[src/rtl/sync_edge_timestamp_fifo.sv]
// -----------------------------------------------------------------------------
// sync_edge_timestamp_fifo
//
// Detects qualifying edges on an already-synchronized, debounced level and
// stamps each one with a free-running cycle counter. Events are queued in a
// small circular FIFO and presented first-word-fall-through on a valid/ready
// port. A sticky overflow flag and a saturating drop counter record events
// that arrived while the FIFO was full and not being drained.
//
// Ports:
//   clk            single clock, all logic on posedge
//   resn           asynchronous active-low reset
//   sync_in        synchronized level in the clk domain
//   enable         1 = capture qualifying edges, 0 = ignore edges (FIFO drains)
//   edge_sel       bit0 = capture rising edges, bit1 = capture falling edges
//   ts_clear       synchronous clear of the timestamp counter
//   evt_valid      FIFO head valid
//   evt_ready      consumer accepts head
//   evt_ts         head timestamp
//   evt_rising     head edge type, 1 = rising, 0 = falling
//   fifo_count     number of stored entries
//   overflow       sticky, an event was dropped
//   overflow_clear clears overflow and drop_count
//   drop_count     dropped events, saturates at 255
// -----------------------------------------------------------------------------
module sync_edge_timestamp_fifo #(
  parameter int   TS_WIDTH   = 16,
  parameter int   FIFO_DEPTH = 4,
  parameter logic INIT_LEVEL = 1'b0
) (
  input  logic                          clk,
  input  logic                          resn,
  input  logic                          sync_in,
  input  logic                          enable,
  input  logic [1:0]                    edge_sel,
  input  logic                          ts_clear,
  output logic                          evt_valid,
  input  logic                          evt_ready,
  output logic [TS_WIDTH-1:0]           evt_ts,
  output logic                          evt_rising,
  output logic [$clog2(FIFO_DEPTH):0]   fifo_count,
  output logic                          overflow,
  input  logic                          overflow_clear,
  output logic [7:0]                    drop_count
);

  localparam int PW = $clog2(FIFO_DEPTH);
  localparam int CW = PW + 1;
  localparam logic [CW-1:0] DEPTH_C = CW'(FIFO_DEPTH);

  logic                prev_q;
  logic [TS_WIDTH-1:0] ts_q;
  logic [TS_WIDTH-1:0] mem_ts   [FIFO_DEPTH];
  logic                mem_rise [FIFO_DEPTH];
  logic [PW-1:0]       rd_ptr;
  logic [PW-1:0]       wr_ptr;
  logic [CW-1:0]       count_q;
  logic                overflow_q;
  logic [7:0]          drop_q;

  logic rise;
  logic fall;
  logic evt_qual;
  logic full;
  logic pop;
  logic push;
  logic drop;

  // Edge detection against the previous-cycle level
  assign rise     = sync_in & ~prev_q;
  assign fall     = ~sync_in & prev_q;
  assign evt_qual = enable & ((rise & edge_sel[0]) | (fall & edge_sel[1]));

  assign full = (count_q == DEPTH_C);
  assign pop  = evt_valid & evt_ready;
  // A pop in the same cycle frees the slot, so a full FIFO still accepts
  assign push = evt_qual & (~full | pop);
  assign drop = evt_qual & full & ~pop;

  // Outputs decoded from registers only; head follows rd_ptr with no bubble
  assign evt_valid  = (count_q != '0);
  assign evt_ts     = mem_ts[rd_ptr];
  assign evt_rising = mem_rise[rd_ptr];
  assign fifo_count = count_q;
  assign overflow   = overflow_q;
  assign drop_count = drop_q;

  always_ff @(posedge clk or negedge resn) begin
    if (!resn) begin
      prev_q <= INIT_LEVEL;
      ts_q   <= '0;
    end else begin
      prev_q <= sync_in;
      if (ts_clear) begin
        ts_q <= '0;
      end else begin
        ts_q <= ts_q + TS_WIDTH'(1);
      end
    end
  end

  always_ff @(posedge clk or negedge resn) begin
    if (!resn) begin
      for (int i = 0; i < FIFO_DEPTH; i++) begin
        mem_ts[i]   <= '0;
        mem_rise[i] <= 1'b0;
      end
      rd_ptr  <= '0;
      wr_ptr  <= '0;
      count_q <= '0;
    end else begin
      if (push) begin
        mem_ts[wr_ptr]   <= ts_q;
        mem_rise[wr_ptr] <= rise;
        wr_ptr           <= wr_ptr + PW'(1);
      end
      if (pop) begin
        rd_ptr <= rd_ptr + PW'(1);
      end
      if (push && !pop) begin
        count_q <= count_q + CW'(1);
      end else if (pop && !push) begin
        count_q <= count_q - CW'(1);
      end
    end
  end

  // A drop in the same cycle as overflow_clear wins and counts as the first
  always_ff @(posedge clk or negedge resn) begin
    if (!resn) begin
      overflow_q <= 1'b0;
      drop_q     <= '0;
    end else if (drop) begin
      overflow_q <= 1'b1;
      if (overflow_clear) begin
        drop_q <= 8'd1;
      end else if (drop_q != 8'hFF) begin
        drop_q <= drop_q + 8'd1;
      end
    end else if (overflow_clear) begin
      overflow_q <= 1'b0;
      drop_q     <= '0;
    end
  end

endmodule
[config.mk]
export PLATFORM = asap7
export DESIGN_NAME = sync_edge_timestamp_fifo
export DESIGN_NICKNAME = d
export VERILOG_FILES = /design/src/rtl/sync_edge_timestamp_fifo.sv
export SDC_FILE = /design/constraint.sdc
export NUM_CORES = 1
export LEC_CHECK = 0
export CORE_MARGIN = 0.5
export CORE_UTILIZATION = 63
export CORNER = BC
export CTS_CLUSTER_DIAMETER = 8
export DETAILED_ROUTE_END_ITERATION = 10
export DONT_BUFFER_PORTS = 1
export GPL_TIMING_DRIVEN = 0
export PLACE_DENSITY = 0.87
export SETUP_SLACK_MARGIN = 15.0
export SLEW_MARGIN = 20
export SYNTH_ARGS = -nofsm -noshare
export SYNTH_HDL_FRONTEND = slang
export SYNTH_SLANG_ARGS = --single-unit
[constraint.sdc]
# times in ps, capacitances in fF
create_clock -name clk -period 310 [get_ports clk]
set_input_delay 46.5 -clock clk [delete_from_list [all_inputs] [get_ports clk]]
set_output_delay 46.5 -clock clk [all_outputs]
set_load 5 [all_outputs]
==> run summary, run 1 <==
=================================================================================
Result of the run .................................................. complete, no violations
Count of cell types in the netlist .................................           30
Critical Path Slowest Stage Cell ................................... DFFASRHQNx1_ASAP7_75t_R
Static leakage .....................................................     41.02 nW
Final number of max-transition violations ..........................            0
Transition time of the tightest slew-check pin .....................     184.9 ps
Yosys reg bits .....................................................          101
Filler instances ...................................................          590
Final Hold Violating Endpoints .....................................            0
Cts bufs inserted ..................................................            9
Max transition margin ..............................................       42.22%
Detailed placer's ending HPWL ......................................     1.025 mm
Largest stage delay, worst path ....................................        41 ps
Final antenna diode count ..........................................            0
Pin count of the biggest net entering global routing ...............          102
Tightest hold margin ...............................................     2.300 ps
Largest fanout on the critical path ................................           10
Starting DRT DRC Count .............................................          151
Clock Pin Slew Worst Setup and Hold Paths ..........................        20 ps
TritonCTS clock tree ...............................................         done
Per-cell via count in the routed design ............................        7.184
Mapped cell area ...................................................    76.78 µm²
Worst Path Buf+Inv .................................................            3
Average detailed-routed wire length per instance ...................     1.984 µm
Clock Sinks ........................................................          101
Number of global-route vias before repair ..........................         4823
Fin crit share .....................................................       91.51%
Detailed-route via count ...........................................         5237
Share of layout cells above drive strength 1 .......................       26.04%
Worst R2R Start .................................................... fifo_count[0]$_DFFE_PN0P_
Area taken by flip-flops and latches ...............................    38.29 µm²
Number of post-CTS setup repair buffers ............................            0
Growth of design area from synthesis to finish .....................       11.05%
Multi-input logic area .............................................    32.88 µm²
Source of the critical timing path ................................. rd_ptr[1]$_DFFE_PN0P_
Cell area after placement ..........................................    83.49 µm²
Hold WC Path Type ..................................................    in -> reg
Input/output buffers ...............................................            0
Cell chain of the critical path .................................... BUFx2 > INVx1 > BUFx2 > OA211x2 > AO21x1
Summed negative setup slack over all endpoints .....................         0 ps
Hold_sp ............................................................ overflow_clear
Capturing point of the worst reg2reg path .......................... mem_ts[20]$_DFFE_PN0P_
Maximum clock skew at final layout .................................     3.627 ps
Data arrival time of the worst path ................................       237 ps
Placed cells .......................................................          711
Number of cells in the finished layout apart from fillers ..........          729
Maximum level of the CTS H-tree ....................................            3
Area leader, netlist ............................................... DFFASRHQNx1_ASAP7_75t_R
Skew-Pair Late Insertion Delay .....................................        49 ps
Max-cap check violation count ......................................            0
Floorplan die area .................................................    144.9 µm²
Maximum buffer depth of the clock tree .............................            2
Global-route wire length before repair .............................     2.323 mm
Fraction of the yosys area taken by sequential cells ...............       49.87%
Clock root buffer master ........................................... BUFx4_ASAP7_75t_R
RD Place Congestion ................................................       0.5853
Setup slack of the worst register-to-register path .................        61 ps
Die outline height .................................................     12.04 µm
Total Wirelength ...................................................     1.446 mm
RSZ-0062 raised after global routing ...............................           no
Maximum vdd drop ...................................................     11.91 mV
Top delay family on crit path ...................................... buffers and inverters
CP most frequent cell .............................................. BUFx2_ASAP7_75t_R
Portion of synthesized cell area occupied by the leading cell type .       49.87%
Most frequent cells in the layout .................................. DFFASRHQNx1_ASAP7_75t_R, TIEHIx1_ASAP7_75t_R, NAND2x1_ASAP7_75t_R
CTS hold repair buffers ............................................            4
Row Count ..........................................................           40
Endpoint with the worst hold slack ................................. drop_count[0]$_DFFE_PN0P_
WP data required ...................................................       264 ps
Starting density of the core .......................................       64.85%
Crit start category ................................................         flop
DRC violation count after routing ..................................            0
Total track usage ..................................................       12.41%
Final core occ .....................................................       72.02%
Setup-violating endpoint count in the final report .................            0
Achievable Freq ....................................................    3.525 GHz
Cell count after synthesis .........................................          531
Hold path cells ....................................................            2
Gr ovfl total ......................................................            0
Power density relative to cell area ................................ 23730 nW/µm²
Synthesis Warnings .................................................            1
Area of the core ...................................................    118.4 µm²
Syn avg cell area ..................................................   0.1446 µm²
Number of nets in the final layout .................................          656
Final instance area ................................................    85.26 µm²
Min Clock Period, post-route .......................................     283.7 ps
Number of cells on the worst reg-to-reg path .......................            7
Horizontal die dimension ...........................................     12.04 µm
Critical path class ................................................   reg -> out
DRT Pass-1 Iters ...................................................            3
Boundary Pins ......................................................           39
Top area cells in the synthesized netlist .......................... DFFASRHQNx1_ASAP7_75t_R, NAND2x1_ASAP7_75t_R, AO21x1_ASAP7_75t_R
Worst Setup End Kind ...............................................  output port
Antenna-violating nets left ........................................            0
=================================================================================
[metal layers]
metal	share of wire (%)	routed length (µm)	GRT usage, %	up-vias
M7	0	0	0	-
M6	0	0	0	0
M5	2.4	35	3.480	2
M4	13	188	2.584	45
M3	54	775	26.88	391
M2	31	445	27.89	2932
M1	-	-	-	1867
[power by group]
group / internal (W) / switching, W / total (W) / leakage, nW
clock: 0.0000918 / 0.000151 / 0.000243 / 0.979
sequential: 0.000707 / 0.000120 / 0.000826 / 11.5
combinational: 0.000411 / 0.000544 / 0.000954 / 28.6
total: 0.00121 / 0.000814 / 0.00202 / 41.0
[worst register-to-register path, delay by kind of cell (launching register included)]
kind / cells / stage delay (ps)
compound gates: 1 / 9
buf+inv: 3 / 79
flops: 1 / 58
simple gates: 3 / 89
[cell type report]
cell class,instances,area share (%)
flip-flops and latches,101,44.90
multi-input cells,335,38.56
tie cells,101,5.181
plain buffers,41,3.813
well taps,80,2.736
inverters,53,2.719
clock buffers,11,1.368
repair buffers,5,0.5472
clock inverters,2,0.1710
[kinds of logic after synthesis]
| family | after synthesis | share of synthesized area, % |
|---|---|---|
| AND/OR/NAND/NOR | 189 | 22.43 |
| XOR/XNOR | 9 | 1.880 |
| AO/OA/AOI/OAI | 137 | 18.52 |
| other | 1 | 0.05697 |
| buffers and inverters | 94 | 7.254 |
| flip-flops | 101 | 49.87 |
[state kept, by name, summed over array words and instances (netlist names)]
signal and flops:
prev_q 1, rd_ptr 2, ts_q 16, fifo_count 3, mem_ts 64, wr_ptr 2, overflow 1, mem_rise 4
drop_count 8
[cells in the mapped netlist (all sizes together)]
master	number
OAI21	3
TIEHI	1
AO21	46
AND3	19
AND2	43
AND4	7
OR4	6
OR3	5
NOR2	23
AOI211	1
NAND3	1
OA21	34
INV	53
XNOR2	5
XOR2	4
DFFASRHQN	101
BUF	41
OA211	18
OR5	5
AOI21	34
AND5	5
AO22	1
OR2	4
NAND2	71
[how the worst max path moves through the flow]
stage	to	slack (ps)	depth (start not counted)
finish	evt_ts[7]	26	5
global route	evt_ts[8]	20	5
CTS	evt_ts[14]	28	5
detailed placement	mem_ts[62]$_DFFE_PN0P_	66	7
global placement	mem_ts[59]$_DFFE_PN0P_	68	7
floorplan	mem_ts[14]$_DFFE_PN0P_	84	7
[stage by stage]
step / power [W] / worst slack (ps)
floorplan: 0.001677 / 84.29
global placement: 0.001755 / 68.03
detailed placement: 0.001778 / 65.96
CTS: 0.002021 / 28.22
global route: 0.002075 / 19.97
finish: 0.002023 / 26.33
No activity file was read; power rests on OpenSTA's default activity.
==> run 2: changes to the inputs <==
RECOVER_POWER = 25   (was default)
==> run summary, run 2 (synthesized netlist as in run 1, its figures left out) <==
========================================================================
Row Count .................................................           40   unchanged
Cell chain of the critical path ........................... BUFx2 > INVx1 > BUFx2 > OA211x2 > AO21x1
CP most frequent cell ..................................... BUFx2_ASAP7_75t_R
Clock Sinks ...............................................          101   unchanged
Worst R2R Start ........................................... fifo_count[0]$_DFFE_PN0P_
Final antenna diode count .................................            0   unchanged
Summed negative setup slack over all endpoints ............         0 ps   unchanged
Skew-Pair Late Insertion Delay ............................        49 ps   about the same
TritonCTS clock tree ......................................         done
Starting DRT DRC Count ....................................          140   -7.3%
Transition time of the tightest slew-check pin ............     348.9 ps   +164.0 ps
Largest fanout on the critical path .......................           10   unchanged
Endpoint with the worst hold slack ........................ drop_count[0]$_DFFE_PN0P_
Violations in the final reports ........................... capacitance limit, slew limit
Average detailed-routed wire length per instance ..........     1.975 µm   -0.41%
Number of global-route vias before repair .................         4823   unchanged
Critical path class .......................................   reg -> out
Number of cells on the worst reg-to-reg path ..............            7   unchanged
Data arrival time of the worst path .......................       236 ps   about the same
DRT Pass-1 Iters ..........................................            4   +1
Per-cell via count in the routed design ...................        7.145   -0.53%
M3 capacity usage during global routing ...................       26.88%   unchanged
Total Wirelength ..........................................     1.440 mm   -0.41%
Number of nets in the final layout ........................          656   unchanged
Max FFs per register ......................................           64   unchanged
Pin count of the biggest net entering global routing ......          102   unchanged
Starting density of the core ..............................       64.85%   unchanged
Final number of max-transition violations .................          102   +102
DRC violation count after routing .........................            0   unchanged
Global-route wire length before repair ....................     2.323 mm   unchanged
Gr ovfl total .............................................            0   unchanged
Final Hold Violating Endpoints ............................            0   unchanged
Share of layout cells above drive strength 1 ..............       26.04%   unchanged
Maximum clock skew at final layout ........................     3.592 ps   -0.03525 ps
Floorplan die area ........................................    144.9 µm²   unchanged
Min Clock Period, post-route ..............................     282.4 ps   -1.298 ps
Boundary Pins .............................................           39   unchanged
Filler instances ..........................................          592   +0.34%
WP data required ..........................................       264 ps   about the same
Worst Path Buf+Inv ........................................            3   unchanged
Switching share of power ..................................       40.17%   -0.064 points
Most frequent cells in the layout ......................... DFFASRHQNx1_ASAP7_75t_R, TIEHIx1_ASAP7_75t_R, NAND2x1_ASAP7_75t_R
Most Crowded Layer GR .....................................           M2
Die outline height ........................................     12.04 µm   unchanged
Part of the total power dissipated in the clock network ...        12.0%   about the same
Total track usage .........................................       12.41%   unchanged
Maximum buffer depth of the clock tree ....................            2   unchanged
Largest stage delay, worst path ...........................        41 ps   about the same
Capturing point of the worst reg2reg path ................. mem_ts[59]$_DFFE_PN0P_
Hold_sp ................................................... overflow_clear
Maximum vdd drop ..........................................     11.95 mV   +0.33%
Horizontal die dimension ..................................     12.04 µm   unchanged
Area of the core ..........................................    118.4 µm²   unchanged
RSZ-0062 raised after global routing ......................           no
Biggest register ..........................................       mem_ts
Switching power of the nets ...............................  0.0008125 W   -0.18%
Worst Setup End Kind ......................................  output port
Detailed-route via count ..................................         5209   -0.53%
Hold path cells ...........................................            2   unchanged
Clock root buffer master .................................. BUFx4_ASAP7_75t_R
Top delay family on crit path ............................. buffers and inverters
Achievable Freq ...........................................    3.541 GHz   +0.46%
Cts bufs inserted .........................................            9   unchanged
Antenna-violating nets left ...............................            0   unchanged
Max transition margin .....................................      -9.016%   -51 points
Crit start category .......................................         flop
Static leakage ............................................     40.91 nW   -0.27%
Part of the total power dissipated in combinational logic .        47.1%   about the same
Setup slack of the worst register-to-register path ........        60 ps   about the same
Final core occ ............................................       71.93%   -0.086 points
Maximum level of the CTS H-tree ...........................            3   unchanged
Power density relative to cell area ....................... 23750 nW/µm²   about the same
Critical Path Slowest Stage Cell .......................... DFFASRHQNx1_ASAP7_75t_R
Setup-violating endpoint count in the final report ........            0   unchanged
RD Place Congestion .......................................       0.5853   unchanged
Growth of design area from synthesis to finish ............       10.92%
Fraction of M2 tracks used by global routing ..............       27.89%   unchanged
Fin crit share ............................................       91.09%   -0.42 points
M4 layer usage reported by global route ...................       2.584%   unchanged
Internal power contribution ...............................   0.001210 W   about the same
Clock Pin Slew Worst Setup and Hold Paths .................        20 ps   about the same
Input/output buffers ......................................            0   unchanged
Result of the run ......................................... finished, violations left
Hold WC Path Type .........................................    in -> reg
Detailed placer's ending HPWL .............................     1.025 mm   unchanged
Max-cap check violation count .............................            1   +1
Sequential cell fraction of total power ...................        40.9%   about the same
========================================================================
[run 2: cell type report]
type	instances	area [µm²]	area share, %
Multi-Input combinational cell	335	32.88	38.61
Tap cell	80	2.333	2.739
Inverter	53	2.318	2.722
Timing Repair Buffer	5	0.3645	0.4280
Clock inverter	2	0.1458	0.1712
Tie cell	101	4.418	5.187
Sequential cell	101	38.29	44.96
Clock buffer	11	1.166	1.370
Buffer	41	3.251	3.818
[run 2: how the worst max path moves through the flow]
stage	start	endpoint	slack (ps)	cells after the start
2_1_floorplan	fifo_count[0]$_DFFE_PN0P_	mem_ts[14]$_DFFE_PN0P_	84	7
3_3_place_gp	fifo_count[0]$_DFFE_PN0P_	mem_ts[59]$_DFFE_PN0P_	68	7
3_5_place_dp	fifo_count[0]$_DFFE_PN0P_	mem_ts[62]$_DFFE_PN0P_	66	7
4_1_cts	rd_ptr[1]$_DFFE_PN0P_	evt_ts[14]	28	5
5_1_grt	rd_ptr[1]$_DFFE_PN0P_	evt_ts[8]	20	5
6_report	rd_ptr[1]$_DFFE_PN0P_	evt_ts[9]	28	5
[run 2: what timing repair did]
action,CTS,global route
setup buffers,0,0
hold buffers,4,1
endpoints found under the hold margin,104,1
setup endpoints to repair,0,0
[run 2: layer usage]
metal  share of wire [%]  routed length [µm]
M2                    31                 440
M3                    54                 777
M6                     0                   0
M5                   2.4                  35
M4                    13                 187
M7                     0                   0
[run 2: metrics by stage]
step / hold WS (ps) / power, W / instance area, µm² / instances / worst slack, ps
CTS: 1.267 / 0.002021 / 85.19 / 728 / 28.22
global placement: 30.84 / 0.001755 / 83.49 / 711 / 68.03
finish: 2.397 / 0.002023 / 85.16 / 729 / 27.62
detailed placement: 30.88 / 0.001778 / 83.49 / 711 / 65.96
global route: 0.7028 / 0.002077 / 85.16 / 729 / 19.97
floorplan: 29.60 / 0.001677 / 81.15 / 631 / 84.29
[run 2: worst register-to-register path: stages, from the launching register on]
cell,delay [ps]
DFFASRHQNx1_ASAP7_75t_R,58
INVx1_ASAP7_75t_R,32
OR4x1_ASAP7_75t_R,32
BUFx3_ASAP7_75t_R,17
AND5x1_ASAP7_75t_R,32
BUFx2_ASAP7_75t_R,34
NAND2x1_ASAP7_75t_R,14
OA21x2_ASAP7_75t_R,17
[run 2: power by group through the flow]
stage	logic, W	clock network [W]	registers [W]
finish	0.000953	0.000243	0.000828
global route	0.000987	0.000253	0.000837
floorplan	0.000851	0	0.000826
global placement	0.000921	0	0.000835
detailed placement	0.000938	0	0.000841
CTS	0.000952	0.000242	0.000826
